$ cat src/rtl/mips_pkg.sv
// Shared encodings for the hi/lo multiply unit: register-file write-port codes,
// instruction op codes and the multiplier FSM states.
package mips_pkg;

    localparam logic [1:0] MUL_NONE = 2'd0;
    localparam logic [1:0] MUL_LOAD = 2'd1;
    localparam logic [1:0] MUL_ACC  = 2'd2;

    localparam logic [1:0] OP_MULT  = 2'b01;
    localparam logic [1:0] OP_MADD  = 2'b10;

    typedef enum logic [1:0] {
        IDLE  = 2'd0,
        CALC  = 2'd1,
        FIX   = 2'd2,
        WRITE = 2'd3
    } mult_state_t;

endpackage

$ cat src/rtl/mult_shift_add_dp.sv
// Shift-add multiplier datapath: multiplicand, multiplier and accumulator registers
// plus the step adder. Operates on magnitudes; optional negation on the result path.
module mult_shift_add_dp #(
    parameter int WIDTH = 32
) (
    input  logic               clk,
    input  logic               rst,
    input  logic               load,
    input  logic               step,
    input  logic               negate,
    input  logic [WIDTH-1:0]   a_mag,
    input  logic [WIDTH-1:0]   b_mag,
    output logic [2*WIDTH-1:0] result
);

    logic [2*WIDTH-1:0] mcand_q;
    logic [WIDTH-1:0]   mplier_q;
    logic [2*WIDTH-1:0] acc_q;

    always_ff @(posedge clk or posedge rst) begin
        if (rst) begin
            mcand_q  <= '0;
            mplier_q <= '0;
            acc_q    <= '0;
        end else if (load) begin
            mcand_q  <= {{WIDTH{1'b0}}, a_mag};
            mplier_q <= b_mag;
            acc_q    <= '0;
        end else if (step) begin
            if (mplier_q[0]) begin
                acc_q <= acc_q + mcand_q;
            end
            mcand_q  <= mcand_q << 1;
            mplier_q <= mplier_q >> 1;
        end
    end

    assign result = negate ? (~acc_q + (2*WIDTH)'(1)) : acc_q;

endmodule

$ cat src/rtl/mult_div_writer.sv
// Multi-cycle multiplier that issues one hi/lo write (load or accumulate) per operation.
// Optional macro MULT_SIGNED_EN enables signed operands via is_signed; otherwise all unsigned.
module mult_div_writer
    import mips_pkg::*;
#(
    parameter int WIDTH = 32
) (
    input  logic             clk,
    input  logic             rst,
    input  logic             start,
    input  logic [1:0]       op,
    input  logic             is_signed,
    input  logic [WIDTH-1:0] a,
    input  logic [WIDTH-1:0] b,
    output logic             busy,
    output logic             done,
    output logic             write_enable,
    output logic [1:0]       mul,
    output logic [WIDTH-1:0] write_data_1,
    output logic [WIDTH-1:0] write_data_2
);

    localparam int CNT_W = $clog2(WIDTH);
    localparam logic [CNT_W-1:0] LAST_CNT = CNT_W'(WIDTH - 1);

    mult_state_t      state_q, state_d;
    logic [CNT_W-1:0] count_q, count_d;
    logic [1:0]       op_q, op_d;
    logic             sign_q, sign_d;
    logic [WIDTH-1:0] wd_lo_q, wd_lo_d;
    logic [WIDTH-1:0] wd_hi_q, wd_hi_d;

    logic               signed_mode;
    logic               op_legal;
    logic [WIDTH-1:0]   a_mag, b_mag;
    logic               dp_load, dp_step, dp_negate;
    logic [2*WIDTH-1:0] dp_result;

`ifdef MULT_SIGNED_EN
    assign signed_mode = is_signed;
`else
    assign signed_mode = is_signed & 1'b0;
`endif

    // Most-negative input negates to itself, which read unsigned is exactly 2^(WIDTH-1).
    assign a_mag    = (signed_mode && a[WIDTH-1]) ? (~a + WIDTH'(1)) : a;
    assign b_mag    = (signed_mode && b[WIDTH-1]) ? (~b + WIDTH'(1)) : b;
    assign op_legal = (op == OP_MULT) || (op == OP_MADD);

    always_comb begin
        state_d   = state_q;
        count_d   = count_q;
        op_d      = op_q;
        sign_d    = sign_q;
        wd_lo_d   = wd_lo_q;
        wd_hi_d   = wd_hi_q;
        dp_load   = 1'b0;
        dp_step   = 1'b0;
        dp_negate = 1'b0;
        case (state_q)
            IDLE: begin
                if (start && op_legal) begin
                    state_d = CALC;
                    op_d    = op;
                    sign_d  = signed_mode & (a[WIDTH-1] ^ b[WIDTH-1]);
                    count_d = '0;
                    dp_load = 1'b1;
                end
            end
            CALC: begin
                dp_step = 1'b1;
                if (count_q == LAST_CNT) begin
                    count_d = '0;
                    state_d = FIX;
                end else begin
                    count_d = count_q + CNT_W'(1);
                end
            end
            FIX: begin
                dp_negate          = sign_q;
                {wd_hi_d, wd_lo_d} = dp_result;
                state_d            = WRITE;
            end
            WRITE:   state_d = IDLE;
            default: state_d = IDLE;
        endcase
    end

    always_ff @(posedge clk or posedge rst) begin
        if (rst) begin
            state_q <= IDLE;
            count_q <= '0;
            op_q    <= 2'b00;
            sign_q  <= 1'b0;
            wd_lo_q <= '0;
            wd_hi_q <= '0;
        end else begin
            state_q <= state_d;
            count_q <= count_d;
            op_q    <= op_d;
            sign_q  <= sign_d;
            wd_lo_q <= wd_lo_d;
            wd_hi_q <= wd_hi_d;
        end
    end

    mult_shift_add_dp #(.WIDTH(WIDTH)) u_dp (
        .clk    (clk),
        .rst    (rst),
        .load   (dp_load),
        .step   (dp_step),
        .negate (dp_negate),
        .a_mag  (a_mag),
        .b_mag  (b_mag),
        .result (dp_result)
    );

    assign busy         = (state_q != IDLE);
    assign done         = (state_q == WRITE);
    assign write_enable = (state_q == WRITE);
    assign mul          = (state_q != WRITE) ? MUL_NONE :
                          (op_q == OP_MADD)  ? MUL_ACC  : MUL_LOAD;
    assign write_data_1 = wd_lo_q;
    assign write_data_2 = wd_hi_q;

endmodule

$ cat config.mk
export PLATFORM = ihp-sg13g2
export DESIGN_NAME = mult_div_writer
export DESIGN_NICKNAME = d
export VERILOG_FILES = /design/src/rtl/mips_pkg.sv /design/src/rtl/mult_shift_add_dp.sv /design/src/rtl/mult_div_writer.sv
export SDC_FILE = /design/constraint.sdc
export NUM_CORES = 1
export LEC_CHECK = 0
export BUFFER_PORTS_ARGS = -buffer_cell sg13g2_buf_1
export CAP_MARGIN = 15
export CORE_ASPECT_RATIO = 0.75
export CORE_MARGIN = 22
export CORE_UTILIZATION = 50
export CTS_CLUSTER_SIZE = 5
export DETAILED_ROUTE_END_ITERATION = 8
export HOLD_SLACK_MARGIN = 0.02
export PLACE_DENSITY = 0.81
export SYNTH_ARGS = -nofsm -noshare
export SYNTH_HDL_FRONTEND = slang
export SYNTH_SLANG_ARGS = --single-unit
$ cat constraint.sdc
create_clock -name clk -period 9.9 [get_ports clk]
set_input_delay 1.98 -clock clk [delete_from_list [all_inputs] [get_ports clk]]
set_output_delay 1.98 -clock clk [all_outputs]
set_load 0.005 [all_outputs]
Word-level counts from Yosys, hierarchy flattened
Index checks and enable logic that the tools add are counted.
- $add $sub $neg: 2
- equality and inequality tests: 10
- mux-type cells: 18
- reduce and logical (&&, ||, !) cells: 11
- operators with widths (operator ; number):
    $mux 64 ; 5
    $add 64x64->64 ; 1
    $mux 32 ; 2
    $mux 5 ; 2
    $pmux 5 s2 ; 1
    $eq 2x2->1 const B ; 4
    $mux 2 ; 4
    $pmux 2 s4 ; 1
    $reduce_and 2->1 ; 4
    $reduce_bool 2->1 ; 4
    $ne 2x2->1 const B ; 3
    $add 5x1->5 const B ; 1
    $eq 5x5->1 const B ; 1
    $eq 2x1->1 const B ; 2
    $mux 1 ; 3
    $logic_not 2->1 ; 1
    $logic_and 1x1->1 ; 1
    $logic_or 1x1->1 ; 1
- flip-flop bits (word level): 233
- input bits: 70
- output and inout port bits: 69
- word-level logic and storage cells: 49

Longest topological paths before layout
Gate-level depths: netlist of run 1.
- word-level depth: 7
- gate-level depth with buffers: 19

Cells and area by module
A second synthesis of run 1 with hierarchy kept.
- cell total of the unflattened synthesis: 2000
- area total of the unflattened synthesis: 28557.9 um2
- by module, submodules not included (module ; instances ; cells each ; area an instance (um2) ; seq. area each (um2)):
    mult_shift_add_dp ; 1 ; 1809 ; 23345.2 ; 7838.2
    mult_div_writer ; 1 ; 191 ; 5212.8 ; 3576.2

Worst setup path after synthesis of run 1
No wires, ideal clock.
- path type: input-to-reg
- start: input port op[1]
- end: register u_dp.mcand_q[25]
- setup time: 122 ps
- arrival: 2802 ps
- data required time: 9778 ps
- slack: 6976 ps
- stages on the path: 9
- cell sequence: xor2_1 > nand2_1 > nor2_1 > buf_1 > nor2_1 > buf_1 > buf_1 > nand2_1 > nand2_1
- longest elaborated chain between the ends: 6
- elaborated cells between the ends (all ways): 8
- ends and longest elaborated chain (what ; line ; text):
    start, declared ; mult_div_writer.sv:11 ; input logic [1:0] op,
    $eq 2x1->1 / $eq 2x2->1 (equally long branches) ; mult_div_writer.sv:48 ; assign op_legal = (op == OP_MULT) || (op == OP_MADD);
    $logic_or 1x1->1 * ; mult_div_writer.sv:48 ;
    $logic_and 1x1->1 * ; mult_div_writer.sv:62 ; if (start && op_legal) begin
    $mux 1 * ; mult_div_writer.sv:62 ;
    $mux 1 * ; mult_div_writer.sv:60 ; case (state_q)
    $mux 64 / $reduce_bool 2->1 (equally long branches) ; n/a ;
    end signal, assigned ; mult_shift_add_dp.sv:26 ; mcand_q <= {{WIDTH{1'b0}}, a_mag};
    end signal, assigned ; mult_shift_add_dp.sv:33 ; mcand_q <= mcand_q << 1;
    end, declared ; mult_shift_add_dp.sv:16 ; logic [2*WIDTH-1:0] mcand_q;
Every way passes the cells marked *; elsewhere a longest branch is shown, timed or not.
A chain may end at the register's enable or synchronous reset.

==> results.json, run 1 <==
{
  "antenna_found_initial": 0,
  "vias_per_cell": 6.54,
  "drv_fanout": 0,
  "clkTransAtPathRegs_ps": 20,
  "synth_seq_area_share": 0.474,
  "peakVddDrop_mv": 2.43,
  "clockBufferDepth": 3,
  "postCtsSetupRepairBufs": 0,
  "layout-drive-gt1-share": 0.0394,
  "max_freq_mhz": 285,
  "dr.pass1.iters": 5,
  "syn-cell-area_sq_um": 24100,
  "die_area_sq_um": 69600,
  "grt_pass1_wl_microns": 76000,
  "slew_headroom": 0.772,
  "antenna_cells": 0,
  "cts_root_buffer": "buf_8",
  "num_rows": 50,
  "start_util": 0.503,
  "port_buffers": 137,
  "finClkSkew_ps": 9.71,
  "syn_to_final_growth_pct": 12.1,
  "grt_max_degree": 9,
  "core_sq_um": 47800,
  "routed_wl_microns": 48700,
  "numCtsBuffers": 56,
  "timing.final.crit_share": 0.354,
  "cts_tree": "done",
  "die_w_microns": 297,
  "cts_resized": 0,
  "pin_count": 139,
  "p_total_w": 0.00385,
  "tns_ps": 0,
  "critPathMostFrequentCell": "buf_1",
  "p_per_area_nw_per_um2": 143,
  "post-place-cells": 1668,
  "startpoint_type": "primary input",
  "gp_congestion": 0.547,
  "yosys.area.top_type": "dfrbpq_1",
  "dp_hpwl_microns": 37200,
  "wl_metal3_microns": 22500,
  "critPathSlowestCell": "buf_1",
  "nFillCells": 2589,
  "wl_per_cell_microns": 28.2,
  "nWellTaps": 0,
  "syn_nets": 1638,
  "critPathMaxStageDelay_ps": 250,
  "yosys.cell_types.count": 37,
  "drt_iter0_markers": 620,
  "worstPathRequired_ps": 10030,
  "fin_cells": 1726,
  "final.min_clock_period_ps": 3500,
  "layout.nets": 1796,
  "setup_violations": 0,
  "route.layer.metal2.wl_microns": 24500,
  "worst_pin_slew_ps": 572,
  "clk_latency_ps": 320,
  "drc": 0,
  "cts.sinks": 233,
  "hold_viol_final": 0,
  "synthCells": 1568,
  "htree_levels": 3,
  "synth_seq_cells": 233,
  "critPathArrivalTime_ps": 3640,
  "final_area_sq_um": 27000,
  "grt_pass1_vias": 11325,
  "grt-ovfl-total": 0,
  "vias": 11282,
  "hold_path.class": "register to register",
  "p_leak_nw": 1460,
  "postPlaceCellArea_sq_um": 24600,
  "postLayoutCoreUtil": 0.564,
  "wl_metal4_microns": 1640,
  "cp_cell_sequence": "buf_1 -> inv_1 -> buf_1 -> buf_1 -> buf_1 -> buf_1 -> buf_1 -> buf_1",
  "synth.top_cell.area_share": 0.474,
  "die_height_microns": 234,
  "status": "completed",
  "yosys_warnings": 1,
  "postRouteAntennaNets": 0,
  "track_usage": 0.0906,
  "syn_avg_cell_area_sq_um": 15.3,
  "cp_max_fo": 8,
  "cts_hold_buf": 0,
  "synthTopCellsByArea": "dfrbpq_1 47%, nand2_1 8.2%, o21ai_1 6.8%",
  "crit_type": "primary input to async pin",
  "max-cap-violations": 0,
  "drv_slew": 0,
  "rsz0062_at_grt": "false",
  "r2r_slack_ps": 6500,
  "crit_path_end_kind": "async pin"
}
Yosys cell counts:
master and n:
a21o_1 55, a21oi_1 50, a21oi_2 2, a221oi_1 22
a22oi_1 87, and2_1 28, and3_1 3, and3_2 1
and4_1 1, buf_1 150, buf_16 1, buf_4 5
buf_8 8, dfrbpq_1 233, inv_1 70, inv_2 1
mux2_1 54, nand2_1 272, nand2_2 1, nand2b_1 8
nand3_1 36, nand3b_1 4, nand4_1 6, nor2_1 110
nor2b_1 10, nor3_1 40, nor3_2 1, nor4_1 12
nor4_2 2, o21ai_1 180, or2_1 21, or2_2 1
or3_1 5, or3_2 1, or4_1 4, xnor2_1 48
xor2_1 35
metal layers:
| metal | track usage | share of wire |
|---|---|---|
| Metal5 | 0 | 0.00025 |
| Metal4 | 0.00181 | 0.034 |
| Metal3 | 0.150 | 0.46 |
| Metal2 | 0.218 | 0.50 |
flip-flops by register name (all words and copies together), names as in the netlist:
name,flops
u_dp.acc_q,64
op_q,2
write_data_2,32
state_q,2
u_dp.mcand_q,64
u_dp.mplier_q,32
write_data_1,32
count_q,5
placed cells by master, fill, tap and decap left out, drive strengths merged, types with 41 or more instances in the layout:
cell type / count
buf: 321
nand2: 273
dfrbpq: 233
o21ai: 180
nor2: 110
a22oi: 87
inv: 72
a21o: 55
mux2: 54
a21oi: 52
xnor2: 48
nor3: 41
path summary, 6_finish.rpt:
kind,start,endpoint,cells past startpoint
setup reg to reg,u_dp.mcand_q[1]$_DFFE_PP0P_,u_dp.acc_q[63]$_DFFE_PP0P_,16
max in group clk,op[0],u_dp.acc_q[4]$_DFFE_PP0P_,11
setup / recovery,rst,write_data_1[4]$_DFFE_PP0P_,8
hold / removal,write_data_2[27]$_DFFE_PP0P_,write_data_2[27]$_DFFE_PP0P_,2
hold reg to reg,write_data_2[27]$_DFFE_PP0P_,write_data_2[27]$_DFFE_PP0P_,2
min in group asynchronous,rst,count_q[4]$_DFFE_PP0P_,2
worst max-delay path, delay by kind of cell:
| kind | cells | cell delay, ps |
|---|---|---|
| buffers and inverters | 8 | 1650 |
cell type report:
type	count	area, sq um	share of cell area
Sequential cell	233	11400	0.423
Multi-Input combinational cell	1100	10900	0.403
Clock buffer	57	2390	0.0886
Timing Repair Buffer	264	1920	0.0710
Inverter	71	388	0.0144
Clock inverter	1	7.26	0.000269
kinds of logic (layout without fill, tap and decap cells):
family,after synthesis,after routing,synth area share
compound gates,396,396,0.169
xor+xnor,83,83,0.0501
buf+inv,235,393,0.0741
flops,233,233,0.474
mux,54,54,0.0407
simple gates,567,567,0.191
stage by stage:
| stage | hold WS, ps | worst slack (ps) |
|---|---|---|
| after floorplan | 266 | 3770 |
| after global placement | 269 | 6110 |
| after detailed placement | 275 | 6070 |
| after CTS | 282 | 6400 |
| after global routing | 292 | 6230 |
| final | 279 | 6400 |
report_power, final:
part	internal (W)	switching, W	total (W)
combinational	0.000332	0.000532	0.000863
clock	0.000766	0.000328	0.00109
sequential	0.00168	0.000215	0.00189
total	0.00278	0.00107	0.00385
Power figures use the tool's default switching activity.
==> run 2: changes to the inputs <==
PLACE_DENSITY = 0.84   (was 0.81)
clock period = 3.1 ns   (was 9.9 ns; I/O delays follow)
==> run 2 against run 1 <==
Compared with the run above: via count rose by 1.9%; sequential power rose to 3.2 times the previous value; routed wire length rose by 0.82%; highest routed layer unchanged.
==> results.json, run 2 (synthesis gave the netlist of run 1 again) <==
{
  "dp_hpwl_microns": 37100,
  "critPathArrivalTime_ps": 3200,
  "cp_num_buf_inv": 3,
  "critPathMostFrequentCell": "a221oi_1",
  "startpoint_type": "register",
  "cts_root_buffer": "buf_8",
  "setup_violations": 0,
  "top_regs": "u_dp.acc_q (64), u_dp.mcand_q (64)",
  "port_buffers": 137,
  "hold_viol_final": 0,
  "setup_ws_ps": 91.2,
  "dr.pass1.iters": 5,
  "switching_share": 0.280,
  "crit_path_end_kind": "register",
  "final.min_clock_period_ps": 3010,
  "cts.sinks": 233,
  "critPathSlowestCell": "or4_1",
  "critPathMaxStageDelay_ps": 280,
  "grt_pass1_vias": 11352,
  "die_area_sq_um": 69600,
  "layout_common_cells": "272 x nand2_1, 269 x buf_1, 232 x dfrbpq_1",
  "place_ws_ps": -78.3,
  "grt_pass1_wl_microns": 75900,
  "final_common_cell": "nand2_1",
  "layout-drive-gt1-share": 0.0466,
  "drc": 0,
  "drv_slew": 0,
  "worst_pin_slew_ps": 432,
  "antenna_cells": 0,
  "grt-ovfl-total": 0,
  "status": "completed",
  "core_sq_um": 47800,
  "die_w_microns": 297,
  "critPathTopFamily": "compound AO/OA/AOI/OAI gates",
  "slew_headroom": 0.828,
  "grt_max_degree": 9,
  "p_per_area_nw_per_um2": 455,
  "netSwitchingPower_w": 0.00345,
  "postRouteAntennaNets": 0,
  "timing.final.crit_share": 0.971,
  "start_util": 0.503,
  "numCtsBuffers": 56,
  "cp_cell_sequence": "a22oi_1 -> a221oi_1 -> or4_1 -> a221oi_1 -> nand2b_2 -> a21oi_2 -> o21ai_1 -> buf_2 -> nand4_1 -> nand3_1 -> a221oi_1 -> o21ai_1 -> buf_1 -> buf_1 -> a21oi_1 -> a22oi_1 -> xnor2_1 -> and2_1 -> mux2_1",
  "layout.nets": 1810,
  "peakVddDrop_mv": 11.0,
  "cp_max_fo": 5,
  "drv_fanout": 0,
  "wl_per_cell_microns": 28.2,
  "crit_type": "register to register",
  "power.internal_w": 0.00888,
  "routed_wl_microns": 49100,
  "p_seq_frac": 0.490,
  "vias": 11496,
  "clockBufferDepth": 3,
  "hold_path.class": "register to register",
  "nWellTaps": 0,
  "postLayoutCoreUtil": 0.567,
  "p_leak_nw": 1470,
  "finClkSkew_ps": 10.4,
  "max-cap-violations": 0,
  "track_usage": 0.0902,
  "cts_tree": "done",
  "antenna_found_initial": 0,
  "clkTransAtPathRegs_ps": 20,
  "vias_per_cell": 6.61,
  "combPwrFrac": 0.226,
  "die_height_microns": 234,
  "drt_iter0_markers": 624,
  "clk_latency_ps": 310,
  "nFillCells": 2505,
  "gp_congestion": 0.548,
  "max_freq_mhz": 332,
  "htree_levels": 3,
  "p_total_w": 0.0123,
  "worstPathRequired_ps": 3290,
  "syn_to_final_growth_pct": 12.7,
  "tns_ps": 0,
  "pwr-share-clk": 0.283,
  "cts_hold_buf": 0,
  "pin_count": 139,
  "num_rows": 50
}
==> run 2: cell count changes in the layout (fill, tap and decap cells not counted), sizes merged <==
cell	delta
buf	+14
==> run 2: final cells by class <==
| class | instances | area [sq um] | area share |
|---|---|---|---|
| clock inverter | 1 | 7.26 | 0.000268 |
| multi-input combinational | 1100 | 10900 | 0.401 |
| timing repair buffer | 278 | 2030 | 0.0750 |
| clock buffer | 57 | 2390 | 0.0881 |
| inverter | 71 | 390 | 0.0144 |
| sequential | 233 | 11400 | 0.421 |
==> run 2: power groups by stage <==
stage	clock (W)	sequential, W	combinational, W
2_1_floorplan	0	0.00560	0.00246
3_3_place_gp	0	0.00602	0.00260
3_5_place_dp	0	0.00606	0.00273
4_1_cts	0.00351	0.00604	0.00276
5_1_grt	0.00362	0.00615	0.00312
6_report	0.00349	0.00605	0.00279
==> run 2: final timing paths <==
check / startpoint / end / slack, ps / depth (start not counted)
max: u_dp.mcand_q[1]$_DFFE_PP0P_ / u_dp.acc_q[61]$_DFFE_PP0P_ / 90 / 19
min: write_data_1[3]$_DFFE_PP0P_ / write_data_1[3]$_DFFE_PP0P_ / 280 / 2
max reg2reg: u_dp.mcand_q[1]$_DFFE_PP0P_ / u_dp.acc_q[61]$_DFFE_PP0P_ / 90 / 19
min reg2reg: write_data_1[3]$_DFFE_PP0P_ / write_data_1[3]$_DFFE_PP0P_ / 280 / 2
max in group asynchronous: rst / write_data_1[23]$_DFFE_PP0P_ / 1690 / 5
min in group asynchronous: rst / u_dp.mplier_q[27]$_DFFE_PP0P_ / 600 / 2
==> run 2: worst min-delay path: stages (launching register included) <==
cell and delay, ps:
dfrbpq_1 170, nand2_1 30, o21ai_1 40
==> run 2: routing by layer <==
layer,vias up,wire length [microns],part of all wire,global-route usage
Metal4,7,2150,0.044,0.00281
Metal5,-,38,0.00077,0
Metal3,409,22900,0.47,0.151
Metal1,5832,-,-,-
Metal2,5248,24000,0.49,0.214
==> run 2: timing repair <==
item / 4_1_cts / 5_1_grt
resized for setup: 0 / 3
pin swaps: 1 / 10
hold endpoints to repair: 0 / 0
gates cloned: 0 / 0
setup endpoints to repair: 1 / 3
setup buffers: 2 / 10
==> run 2: stage by stage <==
step	cell area [sq um]	cells	hold slack, ps
floorplan	24100	1568	266
global placement	24600	1670	272
detailed placement	24600	1670	275
CTS	27000	1730	282
global route	27100	1740	297
finish	27100	1740	280
==> run 3: changes to the inputs <==
--- a/config.mk
+++ b/config.mk
@@ -9,3 +9,2 @@
 export CAP_MARGIN = 15
-export CORE_ASPECT_RATIO = 0.75
 export CORE_MARGIN = 22
==> constraint.sdc (replaced) <==
create_clock -name clk -period 3.1 [get_ports clk]
set_input_delay 0.31 -clock clk [delete_from_list [all_inputs] [get_ports clk]]
set_output_delay 0.31 -clock clk [all_outputs]
set_load 0.005 [all_outputs]
==> run 3 against run 2 <==
Compared with the run above: first-iteration DRC count increased by 8.7%; utilization is 0.66 points higher; global-route usage hardly changed; combinational power down 2%; clock skew rose by 1.1 ps; critical path depth shrank 2; register-to-register slack better by 120 ps; cell count fell by 0.23%; hold slack got worse by 110 ps; clock power is essentially flat.
==> results.json, run 3 (synthesis gave the netlist of run 1 again) <==
{
  "status": "completed",
  "antenna_found_initial": 0,
  "grt_pass1_wl_microns": 75200,
  "grt_max_degree": 9,
  "timing.final.crit_share": 0.932,
  "wl_metal4_microns": 1970,
  "grt_pass1_vias": 11202,
  "critPathMostFrequentCell": "a221oi_1",
  "cts_root_buffer": "buf_8",
  "vias_per_cell": 6.56,
  "post-place-cells": 1677,
  "pin_count": 139,
  "worst-path-stages": 17,
  "worst_pin_slew_ps": 502,
  "p_per_area_nw_per_um2": 454,
  "holdPathStages": 3,
  "crit_type": "register to register",
  "critPathSlowestCell": "or4_1",
  "max_freq_mhz": 346,
  "critPathMaxStageDelay_ps": 290,
  "switching_share": 0.277,
  "p_seq_frac": 0.493,
  "netSwitchingPower_w": 0.00340,
  "power.internal_w": 0.00887,
  "cp_cell_sequence": "a22oi_1 -> a221oi_1 -> or4_1 -> a221oi_1 -> nand2b_1 -> a21oi_2 -> o21ai_1 -> buf_2 -> a22oi_1 -> nor4_2 -> a221oi_1 -> o21ai_1 -> a221oi_1 -> or4_1 -> and3_2 -> or4_1 -> nand3_1",
  "fin_cells": 1736,
  "cp_num_buf_inv": 1,
  "port_buffers": 137,
  "grt-ovfl-total": 0,
  "nWellTaps": 0,
  "num_rows": 57,
  "postRouteAntennaNets": 0,
  "clkTransAtPathRegs_ps": 20,
  "slew_headroom": 0.800,
  "final_area_sq_um": 27100,
  "vias": 11395,
  "htree_levels": 3,
  "die_w_microns": 263,
  "startpoint_type": "register",
  "cp_max_fo": 5,
  "wl_per_cell_microns": 27.4,
  "layout_common_cells": "272 x nand2_1, 271 x buf_1, 233 x dfrbpq_1",
  "cts_hold_buf": 0,
  "clockBufferDepth": 3,
  "core_sq_um": 47200,
  "drc": 0,
  "cts_tree": "done",
  "drv_fanout": 0,
  "hold_viol_final": 0,
  "start_util": 0.510,
  "reg2reg_depth": 17,
  "crit_path_end_kind": "register",
  "postPlaceCellArea_sq_um": 24700,
  "syn_to_final_growth_pct": 12.5,
  "peakVddDrop_mv": 18.4,
  "rsz0062_at_grt": "false",
  "die_height_microns": 263,
  "pwr-share-clk": 0.284,
  "route.layer.metal2.wl_microns": 24200,
  "clk_latency_ps": 320,
  "antenna_cells": 0,
  "dr.pass1.iters": 5,
  "worstPathRequired_ps": 3290,
  "critPathArrivalTime_ps": 3080,
  "gp_congestion": 0.542,
  "critPathTopFamily": "compound AO/OA/AOI/OAI gates",
  "setup_violations": 0,
  "final_common_cell": "nand2_1",
  "routed_wl_microns": 47600,
  "drt_iter0_markers": 678,
  "dp_hpwl_microns": 36100,
  "die_area_sq_um": 69400,
  "hold_path.class": "primary input to register",
  "finClkSkew_ps": 11.5,
  "tns_ps": 0,
  "cts.sinks": 233,
  "layout-drive-gt1-share": 0.0415,
  "combPwrFrac": 0.223,
  "max-cap-violations": 0,
  "drv_slew": 0,
  "final.min_clock_period_ps": 2890,
  "top_regs": "u_dp.acc_q (64), u_dp.mcand_q (64)",
  "wl_metal3_microns": 21400,
  "layout.nets": 1806,
  "p_leak_nw": 1440,
  "numCtsBuffers": 56,
  "track_usage": 0.0901,
  "postLayoutCoreUtil": 0.574
}
-- run 3: cell types whose count changed in the layout (fill, tap and decap cells not counted), sizes merged --
cell,before,now
buf,335,331
-- run 3: metal layers --
layer | share of wire | track usage | vias to the layer above
Metal5 | 0.0017 | 0 | -
Metal4 | 0.041 | 0.00113 | 13
Metal3 | 0.45 | 0.143 | 373
Metal2 | 0.51 | 0.225 | 5182
Metal1 | - | - | 5827
-- run 3: metrics by stage --
| step | hold slack, ps | setup slack (ps) | power [W] |
|---|---|---|---|
| 3_3_place_gp | 271 | 204 | 0.00860 |
| 5_1_grt | 148 | 7.91 | 0.0129 |
| 3_5_place_dp | 275 | 112 | 0.00875 |
| 2_1_floorplan | 266 | 474 | 0.00806 |
| 6_report | 173 | 212 | 0.0123 |
| 4_1_cts | 148 | 89.7 | 0.0123 |
-- run 3: power by group through the flow --
stage | sequential (W) | combinational (W) | clock [W]
after floorplan | 0.00560 | 0.00246 | 0
after global placement | 0.00603 | 0.00256 | 0
after detailed placement | 0.00607 | 0.00268 | 0
after CTS | 0.00605 | 0.00272 | 0.00351
after global routing | 0.00616 | 0.00307 | 0.00363
final | 0.00605 | 0.00273 | 0.00349
-- run 3: worst register-to-register path, delay by kind of cell (launching register included) --
kind                   cells  stage delay [ps]
AO/OA/AOI/OAI              9             1260
flip-flops                 1              210
buffers and inverters      1              120
AND/OR/NAND/NOR            7             1170
-- run 3: area by class of cell --
type                       count  area [sq um]
sequential                   233         11400
multi-input combinational   1100         10900
clock inverter                 1          7.26
timing repair buffer         274          1990
fill                        2416         20100
clock buffer                  57          2390
inverter                      71           390
-- run 3: path summary, 6_finish.rpt --
path,end,from,slack [ps]
hold / removal,u_dp.mplier_q[31]$_DFFE_PP0P_,b[31],170
setup / recovery,u_dp.acc_q[63]$_DFFE_PP0P_,u_dp.mcand_q[1]$_DFFE_PP0P_,210
setup reg to reg,u_dp.acc_q[63]$_DFFE_PP0P_,u_dp.mcand_q[1]$_DFFE_PP0P_,210
max in group asynchronous,write_data_2[30]$_DFFE_PP0P_,rst,1930
min in group asynchronous,u_dp.mplier_q[2]$_DFFE_PP0P_,rst,400
hold reg to reg,write_data_2[15]$_DFFE_PP0P_,write_data_2[15]$_DFFE_PP0P_,280
-- run 3: timing repair --
| item | 4_1_cts | 5_1_grt |
|---|---|---|
| gates resized for setup | 0 | 0 |
| endpoints found under the setup margin | 0 | 5 |
| setup buffers | 0 | 1 |
